### config.mk
export PLATFORM = ihp-sg13g2
export DESIGN_NAME = mem_sequencer
export DESIGN_NICKNAME = d
export VERILOG_FILES = /design/src/rtl/mem_sequencer.sv
export SDC_FILE = /design/constraint.sdc
export NUM_CORES = 1
export LEC_CHECK = 0
export BUFFER_PORTS_ARGS = -buffer_cell sg13g2_buf_2
export CORE_ASPECT_RATIO = 1.75
export CORE_UTILIZATION = 50
export DETAILED_ROUTE_END_ITERATION = 10
export PLACE_DENSITY = 0.77
export SLEW_MARGIN = 20
export SYNTH_ARGS = -nofsm -noshare
export SYNTH_HDL_FRONTEND = slang
export SYNTH_SLANG_ARGS = --single-unit
export TNS_END_PERCENT = 30
### constraint.sdc
create_clock -name sysclk -period 1.7 [get_ports sysclk]
set_input_delay 0.34 -clock sysclk [delete_from_list [all_inputs] [get_ports sysclk]]
set_output_delay 0.34 -clock sysclk [all_outputs]
set_load 0.05 [all_outputs]
### src/rtl/mem_sequencer.sv
// Command sequencer driving a single-port synchronous RAM: WRITE, READ, FILL range, SUM range.
// Optional macro MEMSEQ_SUM_EN enables the SUM operation; without it op 11 completes with rsp_err.
module mem_sequencer (
  input  logic        sysclk,
  input  logic        reset,
  input  logic        cmd_valid,
  output logic        cmd_ready,
  input  logic [1:0]  cmd_op,
  input  logic [7:0]  cmd_addr,
  input  logic [7:0]  cmd_end,
  input  logic [15:0] cmd_data,
  output logic        ram_write,
  output logic [7:0]  ram_addr,
  output logic [15:0] ram_din,
  input  logic [15:0] ram_dout,
  output logic        rsp_valid,
  output logic [15:0] rsp_data,
  output logic        rsp_err
);

  typedef enum logic [2:0] {
    IDLE, WR, RD, RD_CAP, FILL, SUM, SUM_DRAIN, RSP
  } state_t;

  typedef enum logic [1:0] {
    OP_WRITE = 2'b00,
    OP_READ  = 2'b01,
    OP_FILL  = 2'b10,
    OP_SUM   = 2'b11
  } op_t;

  state_t      state, state_next;
  logic        ram_write_next;
  logic [7:0]  ram_addr_next;
  logic [15:0] ram_din_next;
  logic        rsp_valid_next;
  logic [15:0] rsp_data_next;
  logic        rsp_err_next;
  logic [7:0]  range_end, range_end_next;
  logic [8:0]  fill_count, fill_count_next;
  logic        reject;
`ifdef MEMSEQ_SUM_EN
  logic [15:0] acc, acc_next;
  logic        sum_pending, sum_pending_next;
`endif

  assign cmd_ready = (state == IDLE);

  always_ff @(posedge sysclk) begin
    if (reset) begin
      state      <= IDLE;
      ram_write  <= 1'b0;
      ram_addr   <= '0;
      ram_din    <= '0;
      rsp_valid  <= 1'b0;
      rsp_data   <= '0;
      rsp_err    <= 1'b0;
      range_end  <= '0;
      fill_count <= '0;
`ifdef MEMSEQ_SUM_EN
      acc         <= '0;
      sum_pending <= 1'b0;
`endif
    end else begin
      state      <= state_next;
      ram_write  <= ram_write_next;
      ram_addr   <= ram_addr_next;
      ram_din    <= ram_din_next;
      rsp_valid  <= rsp_valid_next;
      rsp_data   <= rsp_data_next;
      rsp_err    <= rsp_err_next;
      range_end  <= range_end_next;
      fill_count <= fill_count_next;
`ifdef MEMSEQ_SUM_EN
      acc         <= acc_next;
      sum_pending <= sum_pending_next;
`endif
    end
  end

  always_comb begin
    state_next      = state;
    ram_write_next  = 1'b0;
    ram_addr_next   = ram_addr;
    ram_din_next    = ram_din;
    rsp_valid_next  = 1'b0;
    rsp_data_next   = rsp_data;
    rsp_err_next    = rsp_err;
    range_end_next  = range_end;
    fill_count_next = fill_count;
    reject          = 1'b0;
`ifdef MEMSEQ_SUM_EN
    acc_next         = acc;
    sum_pending_next = sum_pending;
`endif

    case (state)
      IDLE: begin
        if (cmd_valid) begin
          range_end_next = cmd_end;
          case (op_t'(cmd_op))
            OP_WRITE: begin
              state_next     = WR;
              ram_write_next = 1'b1;
              ram_addr_next  = cmd_addr;
              ram_din_next   = cmd_data;
            end
            OP_READ: begin
              state_next    = RD;
              ram_addr_next = cmd_addr;
            end
            OP_FILL: begin
              if (cmd_end < cmd_addr) begin
                reject = 1'b1;
              end else begin
                state_next      = FILL;
                ram_write_next  = 1'b1;
                ram_addr_next   = cmd_addr;
                ram_din_next    = cmd_data;
                fill_count_next = {1'b0, cmd_end} - {1'b0, cmd_addr} + 9'd1;
              end
            end
            OP_SUM: begin
`ifdef MEMSEQ_SUM_EN
              if (cmd_end < cmd_addr) begin
                reject = 1'b1;
              end else begin
                state_next       = SUM;
                ram_addr_next    = cmd_addr;
                acc_next         = '0;
                sum_pending_next = 1'b0;
              end
`else
              reject = 1'b1;
`endif
            end
            default: reject = 1'b1;
          endcase
        end
      end
      WR: begin
        state_next     = RSP;
        rsp_valid_next = 1'b1;
        rsp_data_next  = ram_din;
        rsp_err_next   = 1'b0;
      end
      RD: state_next = RD_CAP;
      RD_CAP: begin
        state_next     = RSP;
        rsp_valid_next = 1'b1;
        rsp_data_next  = ram_dout;
        rsp_err_next   = 1'b0;
      end
      FILL: begin
        // Stop on the last address rather than after it so 0..255 never wraps.
        if (ram_addr == range_end) begin
          state_next     = RSP;
          rsp_valid_next = 1'b1;
          rsp_data_next  = {7'b0, fill_count};
          rsp_err_next   = 1'b0;
        end else begin
          ram_write_next = 1'b1;
          ram_addr_next  = ram_addr + 8'd1;
        end
      end
`ifdef MEMSEQ_SUM_EN
      SUM: begin
        // ram_dout lags ram_addr by one cycle; the first SUM cycle has nothing to add yet.
        if (sum_pending) acc_next = acc + ram_dout;
        sum_pending_next = 1'b1;
        if (ram_addr == range_end) state_next = SUM_DRAIN;
        else ram_addr_next = ram_addr + 8'd1;
      end
      SUM_DRAIN: begin
        state_next     = RSP;
        rsp_valid_next = 1'b1;
        rsp_data_next  = acc + ram_dout;
        rsp_err_next   = 1'b0;
      end
`endif
      RSP: state_next = IDLE;
      default: state_next = IDLE;
    endcase

    if (reject) begin
      state_next     = RSP;
      rsp_valid_next = 1'b1;
      rsp_data_next  = '0;
      rsp_err_next   = 1'b1;
    end
  end

endmodule

### ihp-sg13g2_excerpts/config.mk
# Some lines of ihp-sg13g2/config.mk
# A value set with ?= is a default, which the design's own settings replace.
export DONT_USE_CELLS += \
sg13g2_lgcp_1 \
sg13g2_sighold \
sg13g2_slgcp_1 \
sg13g2_dfrbp_2
export CORE_MARGIN ?= 17.5
export PLACE_DENSITY ?= 0.65
export MIN_ROUTING_LAYER    ?= Metal2
export MAX_ROUTING_LAYER    ?= Metal5
### ihp-sg13g2_excerpts/tech.lef
# Some lines of ihp-sg13g2/lef/sg13g2_tech.lef
LAYER Metal1
  TYPE ROUTING ;
  DIRECTION HORIZONTAL ;
  PITCH 0.42 ;
  WIDTH 0.16 ;
END Metal1
LAYER Metal2
  TYPE ROUTING ;
  DIRECTION VERTICAL ;
  PITCH 0.48 ;
  WIDTH 0.20 ;
END Metal2
LAYER Metal3
  TYPE ROUTING ;
  DIRECTION HORIZONTAL ;
  PITCH 0.42 ;
  WIDTH 0.20 ;
END Metal3
LAYER Metal4
  TYPE ROUTING ;
  DIRECTION VERTICAL ;
  PITCH 0.48 ;
  WIDTH 0.20 ;
END Metal4
LAYER Metal5
  TYPE ROUTING ;
  DIRECTION HORIZONTAL ;
  PITCH 0.42 ;
  WIDTH 0.20 ;
END Metal5
# Some lines of ihp-sg13g2/lef/sg13g2_stdcell.lef
SITE CoreSite
  CLASS CORE ;
  SIZE 0.48 BY 3.78 ;
END CoreSite
### ihp-sg13g2_excerpts/setRC.tcl
# Some lines of ihp-sg13g2/setRC.tcl
# Resistance in kohm and capacitance in pF, per um of wire. Final timing uses extracted values instead.
set_layer_rc -layer Metal2 -resistance 2.53519E-03 -capacitance 1.69121E-04
set_layer_rc -layer Metal3 -resistance 1.54329E-03 -capacitance 1.82832E-04
set_layer_rc -layer Metal4 -resistance 6.31424E-04 -capacitance 1.66454E-04
set_layer_rc -layer Metal5 -resistance 6.84051E-04 -capacitance 8.57431E-05
set_wire_rc -signal -resistance 2.07259E-03 -capacitance 1.73072E-04
set_wire_rc -clock -resistance 2.48603E-03 -capacitance 1.44812E-04
### ihp-sg13g2_excerpts/cells.lib
/* Parts of the Liberty data used for synthesis and timing (excerpt, values as in the source). It
   holds, for a selection of cell families, the type with the most total area after synthesis (run
   1). Some cells of the worst setup path after layout (run 1) are included. Some of that path's
   arcs have their delay table, with only the index points near the path's slews and loads. Where
   several tables fit an arc's edges, the slowest sets its delay; tables that set no delay on this
   path are left out. Other cells, attributes and tables are omitted. */
/* ihp-sg13g2/lib/sg13g2_stdcell_typ_1p20V_25C.lib */
library (sg13g2_stdcell_typ_1p20V_25C) {
  delay_model : table_lookup;
  capacitive_load_unit (1,pf);
  leakage_power_unit : "1pW";
  time_unit : "1ns";
  voltage_unit : "1V";
  nom_temperature : 25;
  nom_voltage : 1.2;
  operating_conditions (sg13g2_stdcell_typ_1p20V_25C) {
    process : 1;
    temperature : 25;
    voltage : 1.2;
  }
  lu_table_template (TIMING_DELAY_7x7ds1) {
    variable_1 : input_net_transition;
    variable_2 : total_output_net_capacitance;
  }
  cell (sg13g2_a21oi_1) {
    area : 9.072;
    cell_leakage_power : 114.477;
    pin (Y) {
      direction : "output";
      function : "!((A1*A2)+B1)";
      max_capacitance : 0.3;
    }
    pin (A1) {
      direction : "input";
      capacitance : 0.00301392;
    }
    pin (A2) {
      direction : "input";
      capacitance : 0.00304949;
    }
    pin (B1) {
      direction : "input";
      capacitance : 0.00287829;
    }
  }
  cell (sg13g2_buf_2) {
    area : 9.072;
    pin (X) {
      direction : "output";
      function : "A";
      max_capacitance : 0.6;
      timing () {
        related_pin : "A";
        timing_sense : positive_unate;
        timing_type : combinational;
        cell_fall (TIMING_DELAY_7x7ds1) {
          index_1 ("0.0186, 0.0966, 0.174");
          index_2 ("0.001, 0.0468");
          values ( \
            "0.0610477, 0.122568", \
            "0.0973287, 0.160149", \
            "0.121182, 0.185907" \
          );
        }
      }
    }
    pin (A) {
      direction : "input";
      capacitance : 0.00261926;
    }
  }
  cell (sg13g2_dfrbpq_1) {
    area : 48.9888;
    cell_leakage_power : 510.516;
    pin (Q) {
      direction : "output";
      function : "IQ";
      max_capacitance : 0.3;
      timing () {
        related_pin : "CLK";
        timing_sense : non_unate;
        timing_type : rising_edge;
        cell_fall (TIMING_DELAY_7x7ds1) {
          index_1 ("0.0186, 0.0966");
          index_2 ("0.001, 0.0234, 0.039");
          values ( \
            "0.154285, 0.209118, 0.243731", \
            "0.191894, 0.246853, 0.281603" \
          );
        }
      }
    }
    pin (CLK) {
      direction : "input";
      capacitance : 0.00276968;
    }
    pin (D) {
      direction : "input";
      capacitance : 0.00141962;
    }
    pin (RESET_B) {
      direction : "input";
      capacitance : 0.00508666;
    }
    ff (IQ,IQN) {
      clear : "RESET_B'";
      clocked_on : "CLK";
      next_state : "D";
    }
  }
  cell (sg13g2_o21ai_1) {
    area : 9.072;
    cell_leakage_power : 126.64;
    pin (Y) {
      direction : "output";
      function : "!((A1+A2)*B1)";
      max_capacitance : 0.3;
      timing () {
        related_pin : "B1";
        timing_sense : negative_unate;
        timing_type : combinational;
        when : "(!A1 * A2)";
        cell_fall (TIMING_DELAY_7x7ds1) {
          index_1 ("0.0186, 0.0966");
          index_2 ("0.001, 0.0234, 0.039");
          values ( \
            "0.0305325, 0.125421, 0.189685", \
            "0.0513187, 0.164905, 0.230136" \
          );
        }
      }
    }
    pin (A1) {
      direction : "input";
      capacitance : 0.00337155;
    }
    pin (A2) {
      direction : "input";
      capacitance : 0.0033406;
    }
    pin (B1) {
      direction : "input";
      capacitance : 0.00320963;
    }
  }
  cell (sg13g2_or3_1) {
    area : 12.7008;
    pin (X) {
      direction : "output";
      function : "(A+B+C)";
      max_capacitance : 0.3;
      timing () {
        related_pin : "B";
        timing_sense : positive_unate;
        timing_type : combinational;
        cell_fall (TIMING_DELAY_7x7ds1) {
          index_1 ("0.0186, 0.0966");
          index_2 ("0.001, 0.0234");
          values ( \
            "0.128107, 0.203094", \
            "0.156272, 0.231527" \
          );
        }
      }
    }
    pin (A) {
      direction : "input";
      capacitance : 0.00259423;
    }
    pin (B) {
      direction : "input";
      capacitance : 0.00252763;
    }
    pin (C) {
      direction : "input";
      capacitance : 0.00240308;
    }
  }
}
The excerpt's cells in the synthesized netlist (run 1)
{"lib_cell": "dfrbpq_1", "count": 63, "total_area_um2": 3086.3}
{"lib_cell": "a21oi_1", "count": 51, "total_area_um2": 462.7}
{"lib_cell": "o21ai_1", "count": 42, "total_area_um2": 381.0}
{"lib_cell": "buf_2", "count": 8, "total_area_um2": 72.6}
{"lib_cell": "or3_1", "count": 2, "total_area_um2": 25.4}
{"lib_cell": "types not in the excerpt (34)", "count": 287, "total_area_um2": 2914.9}
{"lib_cell": "total", "count": 453, "total_area_um2": 6942.9}

Cell delays on the worst setup path of the routed design (run 1)
With extracted wires. A load is pins plus wire; the timer also models wire resistance, so a delay can differ from the table's value at that load.
{"block": "layout_path_start", "kind": "reg-to-reg", "launch_clk_at_ns": 0.2890}
{"lib_cell": "dfrbpq_1", "pins": "CLK -> Q", "edges": "rise -> fall", "wire_delay_in_ns": 0.0000, "input_slew_ns": 0.0256, "output_load_pF": 0.0110, "arc_delay_ns": 0.1822, "t_out_ns": 0.4712}
{"lib_cell": "nor2_1", "pins": "A -> Y", "edges": "fall -> rise", "wire_delay_in_ns": 0.0001, "input_slew_ns": 0.0424, "output_load_pF": 0.0204, "arc_delay_ns": 0.1648, "t_out_ns": 0.6360}
{"lib_cell": "nand2b_1", "pins": "B -> Y", "edges": "rise -> fall", "wire_delay_in_ns": 0.0001, "input_slew_ns": 0.1829, "output_load_pF": 0.0138, "arc_delay_ns": 0.1482, "t_out_ns": 0.7844}
{"lib_cell": "inv_2", "pins": "A -> Y", "edges": "fall -> rise", "wire_delay_in_ns": 0.0001, "input_slew_ns": 0.1086, "output_load_pF": 0.0189, "arc_delay_ns": 0.0728, "t_out_ns": 0.8572}
{"lib_cell": "nand2_1", "pins": "B -> Y", "edges": "rise -> fall", "wire_delay_in_ns": 0.0001, "input_slew_ns": 0.0595, "output_load_pF": 0.0155, "arc_delay_ns": 0.1122, "t_out_ns": 0.9696}
{"lib_cell": "buf_1", "pins": "A -> X", "edges": "fall -> fall", "wire_delay_in_ns": 0.0003, "input_slew_ns": 0.0997, "output_load_pF": 0.0301, "arc_delay_ns": 0.1579, "t_out_ns": 1.1278}
{"lib_cell": "o21ai_1", "pins": "A1 -> Y", "edges": "fall -> rise", "wire_delay_in_ns": 0.0003, "input_slew_ns": 0.0993, "output_load_pF": 0.0053, "arc_delay_ns": 0.1270, "t_out_ns": 1.2551}
{"lib_cell": "o21ai_1", "pins": "B1 -> Y", "edges": "rise -> fall", "wire_delay_in_ns": 0.0000, "input_slew_ns": 0.0916, "output_load_pF": 0.0087, "arc_delay_ns": 0.0885, "t_out_ns": 1.3436}
{"lib_cell": "buf_2", "pins": "A -> X", "edges": "fall -> fall", "wire_delay_in_ns": 0.0001, "input_slew_ns": 0.0724, "output_load_pF": 0.0355, "arc_delay_ns": 0.1327, "t_out_ns": 1.4764}
{"lib_cell": "or3_1", "pins": "B -> X", "edges": "fall -> fall", "wire_delay_in_ns": 0.0001, "input_slew_ns": 0.0671, "output_load_pF": 0.0048, "arc_delay_ns": 0.1584, "t_out_ns": 1.6349}
{"lib_cell": "a21oi_1", "pins": "A2 -> Y", "edges": "fall -> rise", "wire_delay_in_ns": 0.0000, "input_slew_ns": 0.0389, "output_load_pF": 0.0033, "arc_delay_ns": 0.0757, "t_out_ns": 1.7106}
{"block": "layout_capture", "arrival_ns": 1.7107, "required_ns": 1.8634, "slack_ns": 0.1527}

==> results of run 1 <==
## power by group through the flow
stage                     combinational (mW)  sequential [mW]  clock (mW)
after floorplan                        0.944             2.61           0
after global placement                  1.52             2.43           0
after detailed placement                1.56             2.44           0
after CTS                               1.56             2.42        1.94
after global routing                    1.71             2.44        2.00
final                                   1.57             2.42        1.91
## flip-flops by register name, summed over array words and instances (netlist names)
| register | cells |
|---|---|
| ram_addr | 8 |
| range_end | 8 |
| rsp_err | 1 |
| state | 3 |
| rsp_valid | 1 |
| ram_din | 16 |
| fill_count | 9 |
| rsp_data | 16 |
| ram_write | 1 |
## path summary, 6_finish.rpt
| check | to | depth (start not counted) | slack, ps |
|---|---|---|---|
| setup / recovery | ram_addr[0]$_SDFFE_PP0P_ | 10 | 150 |
| hold / removal | range_end[7]$_SDFFE_PP0P_ | 3 | 270 |
| setup reg to reg | ram_addr[0]$_SDFFE_PP0P_ | 10 | 150 |
| hold reg to reg | fill_count[1]$_SDFFE_PP0P_ | 2 | 300 |
## cell families after synthesis
kind of cell | Yosys count | synth area share
mux | 16 | 0.0436
compound gates | 125 | 0.176
other cells | 1 | 0.00105
flops | 63 | 0.445
xor+xnor | 23 | 0.0481
simple gates | 184 | 0.228
buf+inv | 41 | 0.0588
## metal layers
layer   vias up  global-route usage  wire [um]
Metal2     1597               0.272       8940
Metal3      117               0.117       5790
Metal1     1967                   -          -
Metal4        0            0.000992        830
Metal5        -                   0          0
## through the flow
step / std cells / utilization / setup slack (ps)
final: 664 / 0.686 / 153
after global routing: 664 / 0.686 / 53.8
after detailed placement: 646 / 0.630 / -2.80
after floorplan: 515 / - / 40.5
after global placement: 646 / 0.630 / 21.2
after CTS: 664 / 0.686 / 164
## critical path: cells and delay by family, from the launching register on
kind / cells / cell delay [ps]
AO/OA/AOI/OAI: 3 / 300
buffers and inverters: 3 / 360
flip-flops: 1 / 180
AND/OR/NAND/NOR: 4 / 580
## cell usage in the layout (no fill, tap or decap), drive strengths merged, types with 5 or more instances in the layout
cell and instances:
a21o 7, a21oi 52, a22oi 21, and2 35
buf 181, dfrbpq 63, inv 9, mux2 16
nand2 52, nand2b 10, nand3 7, nand4 5
nor2 31, nor2b 17, nor3 8, o21ai 42
or2 7, tiehi 63, xnor2 16, xor2 7
## area by class of cell
type,instances,area (um2),area share
Multi-Input combinational cell,348,3440,0.373
Sequential cell,63,3090,0.335
Timing Repair Buffer,164,1430,0.155
Clock buffer,17,749,0.0813
Tie cell,63,457,0.0496
Inverter,8,45.4,0.00492
Clock inverter,1,5.44,0.000591
==> results_dict.tcl, run 1 <==
set metrics [dict create \
    root_buffer "buf_8" \
    cp_slowest_cell "dfrbpq_1" \
    nets 718 \
    power_mw 5.90 \
    synthTopCellsByCount "dfrbpq_1, a21oi_1, nand2_1, o21ai_1, and2_1" \
    final.hold.worst_slack_ps 271 \
    die_y_um 191 \
    core_area_um2 13400 \
    ir_drop_uv 5940 \
    cts_made_buffers 17 \
    cp-start-kind "flop" \
    rsz0062_at_grt "no" \
    netlist_area_um2 6940 \
    synth_flop_cell "dfrbpq_1" \
    synth.area.top_cells "dfrbpq_1, a21oi_1, o21ai_1" \
    fin_skew_ps 6.71 \
    powerDensity_nw_per_um2 640 \
    gr-total-overflow 0 \
    drv_fanout 1 \
    vias 3681 \
    clk_latency_ps 290 \
    place_area_um2 8460 \
    yosysTopAreaCell "dfrbpq_1" \
    taps 0 \
    yosysMostFrequentCell "dfrbpq_1" \
    synth-seq-area-share 0.445 \
    dr.pass1.iters 4 \
    pin_count 97 \
    area_delta_synth_final_pct 32.7 \
    clockBufferDepth 2 \
    fp.dieW_um 124 \
    post_cts.repair.setup_buffers 0 \
    cp-end-kind "flop" \
    slowest_delay_ps 180 \
    drt_iter0_markers 204 \
    post_route_cells_drive_above_1_share 0.205 \
    layout_min_cycle_time_ps 1550 \
    antennaDiodeCount 0 \
    cp_cell_sequence "nor2_1, nand2b_1, inv_2, nand2_1, buf_1, o21ai_1, o21ai_1, buf_2, or3_1, a21oi_1" \
    swShare 0.271 \
    reg2reg_from "state[0]$_SDFFE_PP0P_" \
    finalWirelength_um 15600 \
    finalSetupViolCount 0 \
    critical_path.max_fanout 8 \
    hp-start "cmd_end[7]" \
    path_class "reg -> reg" \
    p_comb_frac 0.266 \
    dp_hpwl_um 13100 \
    drv_cap 0 \
    synth.avg_cell_area_um2 15.3 \
    failed_checks "max-fanout violations" \
    p_seq_frac 0.410 \
    fill_cells 654 \
    syn_inst 453 \
    synth.distinct_cells 39 \
    cts_num_sinks 63 \
    die_area_um2 23700 \
    cts_tree "built" \
    cts_hold_buf 0 \
    rows 40 \
    finalMaxSlewViolations 0 \
    setup_tns_ps 0 \
    initial_utilization 0.517 \
    grt_max_degree 17 \
    cpMostUsedCell "o21ai_1" \
    maxSlewHeadroom 0.926 \
    design_area_um2 9220 \
    antenna_found_initial 0 \
    grt_pass1_vias 3557 \
    internal_power_mw 4.30 \
    ant_nets 0 \
    critPathLaunch "state[0]$_SDFFE_PP0P_" \
    synth-seq-cells 63 \
    status "complete, but fails checks" \
    yosysWarningCount 1 \
    power.static_leakage_nw 326 \
    clk_pin_slew_ps 30 \
    yosys.area.top_type_share 0.445 \
    clockPowerShare 0.324 \
    vias_per_cell 5.54 \
    hold_viol_final 0 \
    fin_crit_sh 0.910 \
    min_path_type "in -> reg" \
    worstPathRequired_ps 1860 \
    grt_pass1_wl_um 24100 \
    grt_usage 0.0923 \
    worst_ep_arrival_time_ps 1710 \
    port_buffers 96 \
    drc 0 \
    fmax_mhz 646 \
    cts_resized 0 \
    htree_levels 4 \
    wl_per_cell_um 23.4 \
    gp_congestion 0.504 \
    p_sw_mw 1.60 \
    tightest_slew_ps 185 \
]
Power figures use the tool's default switching activity.
==> inputs of run 2 (changes only) <==
--- a/config.mk
+++ b/config.mk
@@ -8,7 +8,9 @@
 export BUFFER_PORTS_ARGS = -buffer_cell sg13g2_buf_2
 export CORE_ASPECT_RATIO = 1.75
 export CORE_UTILIZATION = 50
+export CTS_BUF_LIST = sg13g2_buf_16
 export DETAILED_ROUTE_END_ITERATION = 10
+export MAX_ROUTING_LAYER = Metal4
 export PLACE_DENSITY = 0.77
 export SLEW_MARGIN = 20
 export SYNTH_ARGS = -nofsm -noshare
==> results_dict.tcl, run 2 (synthesized netlist as in run 1, its figures left out) <==
set metrics [dict create \
    stdcell_count 664 \
    p_sw_mw 1.61 \
    ir_drop_uv 5950 \
    drv_cap 0 \
    maxSlewHeadroom 0.926 \
    rows 40 \
    crit_end "ram_addr[0]$_SDFFE_PP0P_" \
    antennaDiodeCount 0 \
    cp-end-kind "flop" \
    swShare 0.271 \
    clk_pin_slew_ps 20 \
    fmax_mhz 647 \
    place_area_um2 8460 \
    ant_nets 0 \
    drv_fanout 1 \
    core_area_um2 13400 \
    fin_crit_sh 0.909 \
    p_seq_frac 0.408 \
    grt_pass1_wl_um 24300 \
    min_path_type "reg -> reg" \
    dr.pass1.iters 4 \
    clockPowerShare 0.328 \
    nets 718 \
    worstRegToRegCells 10 \
    internal_power_mw 4.33 \
    grt_pass1_vias 3553 \
    die_area_um2 23700 \
    clk_latency_ps 220 \
    fill_cells 651 \
    setup_tns_ps 0 \
    dp.cells 646 \
    timing.final.ws_setup_ps 154 \
    ff2ff_setup_slack_ps 150 \
    powerDensity_nw_per_um2 643 \
    critPathLaunch "state[0]$_SDFFE_PP0P_" \
    reg2reg_from "state[0]$_SDFFE_PP0P_" \
    cts_tree "built" \
    vias_per_cell 5.54 \
    reg_top3 "ram_din x16, rsp_data x16, fill_count x9" \
    failed_checks "max-fanout violations" \
    antenna_found_initial 0 \
    finalSetupViolCount 0 \
    drt_iter0_markers 250 \
    cts_hold_buf 0 \
    final.hold.worst_slack_ps 300 \
    post_cts.repair.setup_buffers 0 \
    cts_num_sinks 63 \
    htree_levels 4 \
    clockBufferDepth 2 \
    fin_skew_ps 12.8 \
    cts_resized 0 \
    vias 3677 \
    power.static_leakage_nw 325 \
    hold_viol_final 0 \
    tightest_slew_ps 185 \
    gr-total-overflow 0 \
    r2r_end "ram_addr[0]$_SDFFE_PP0P_" \
    fp.dieW_um 124 \
    cts_made_buffers 17 \
    post_route_cells_drive_above_1_share 0.205 \
    finalMaxSlewViolations 0 \
    metal3WireLength_um 5860 \
    gp_congestion 0.624 \
    cp-start-kind "flop" \
    wl_per_cell_um 23.6 \
    taps 0 \
    root_buffer "buf_16" \
    worst_ep_arrival_time_ps 1630 \
    pre_cts_ws_ps -2.80 \
    p_comb_frac 0.264 \
    port_buffers 96 \
    grt_usage 0.129 \
    final_common_cell "buf_2" \
    die_y_um 191 \
    pin_count 97 \
    path_class "reg -> reg" \
    worstPathRequired_ps 1790 \
    design_area_um2 9240 \
    wl_metal2_um 9200 \
    area_delta_synth_final_pct 33.1 \
    grt_max_degree 17 \
    routed-wl-metal4_um 610 \
    layout_min_cycle_time_ps 1550 \
    finalWirelength_um 15700 \
    initial_utilization 0.517 \
    drc 0 \
    status "complete, but fails checks" \
    dp_hpwl_um 13100 \
    critical_path.max_fanout 8 \
    rsz0062_at_grt "no" \
    final_cell_mix "buf_2, dfrbpq_1, tiehi, buf_1" \
]
-- run 2: cell count changes in the layout (fill, tap and decap cells not counted) --
cell,before,now
buf_16,16,17
buf_8,4,3
-- run 2: per-stage QoR --
| stage | total power, mW | util |
|---|---|---|
| 2_1_floorplan | 3.55 | - |
| 4_1_cts | 5.95 | 0.688 |
| 5_1_grt | 6.18 | 0.688 |
| 6_report | 5.95 | 0.688 |
| 3_3_place_gp | 3.95 | 0.630 |
| 3_5_place_dp | 4.00 | 0.630 |
-- run 2: worst min path at each step --
stage,from,end,slack (ps),cells after the start
after global placement,fill_count[0]$_SDFFE_PP0P_,fill_count[0]$_SDFFE_PP0P_,290,2
after floorplan,fill_count[8]$_SDFFE_PP0P_,fill_count[8]$_SDFFE_PP0P_,270,2
after global routing,cmd_end[5],range_end[5]$_SDFFE_PP0P_,320,3
final,fill_count[1]$_SDFFE_PP0P_,fill_count[1]$_SDFFE_PP0P_,300,2
after detailed placement,fill_count[8]$_SDFFE_PP0P_,fill_count[8]$_SDFFE_PP0P_,300,2
after CTS,fill_count[0]$_SDFFE_PP0P_,fill_count[0]$_SDFFE_PP0P_,300,2
-- run 2: power groups by stage --
| stage | clock (mW) | combinational, mW | sequential, mW |
|---|---|---|---|
| floorplan | 0 | 0.944 | 2.61 |
| global placement | 0 | 1.52 | 2.43 |
| detailed placement | 0 | 1.56 | 2.44 |
| CTS | 1.97 | 1.56 | 2.42 |
| global route | 2.04 | 1.71 | 2.44 |
| finish | 1.95 | 1.57 | 2.42 |
-- run 2: worst max-delay path, stage by stage, from the launching register on --
cell and delay (ps):
dfrbpq_1 180, nor2_1 170, nand2b_1 150, inv_2 70, nand2_1 110, buf_1 160
o21ai_1 120, o21ai_1 90, buf_2 130, or3_1 160, a21oi_1 80
-- run 2: routing by layer --
metal | part of all wire | vias up | track usage
Metal3 | 0.37 | 106 | 0.119
Metal1 | - | 1964 | -
Metal4 | 0.039 | 0 | 0.000794
Metal2 | 0.59 | 1607 | 0.271
Metal5 | 0 | - | -
-- run 2: cell type report --
cell class / instances / area (um2) / share of cell area
Multi-Input combinational cell: 348 / 3440 / 0.373
Sequential cell: 63 / 3090 / 0.334
Timing Repair Buffer: 164 / 1430 / 0.155
Clock buffer: 17 / 771 / 0.0835
Tie cell: 63 / 457 / 0.0495
Inverter: 8 / 45.4 / 0.00491
Clock inverter: 1 / 5.44 / 0.000589
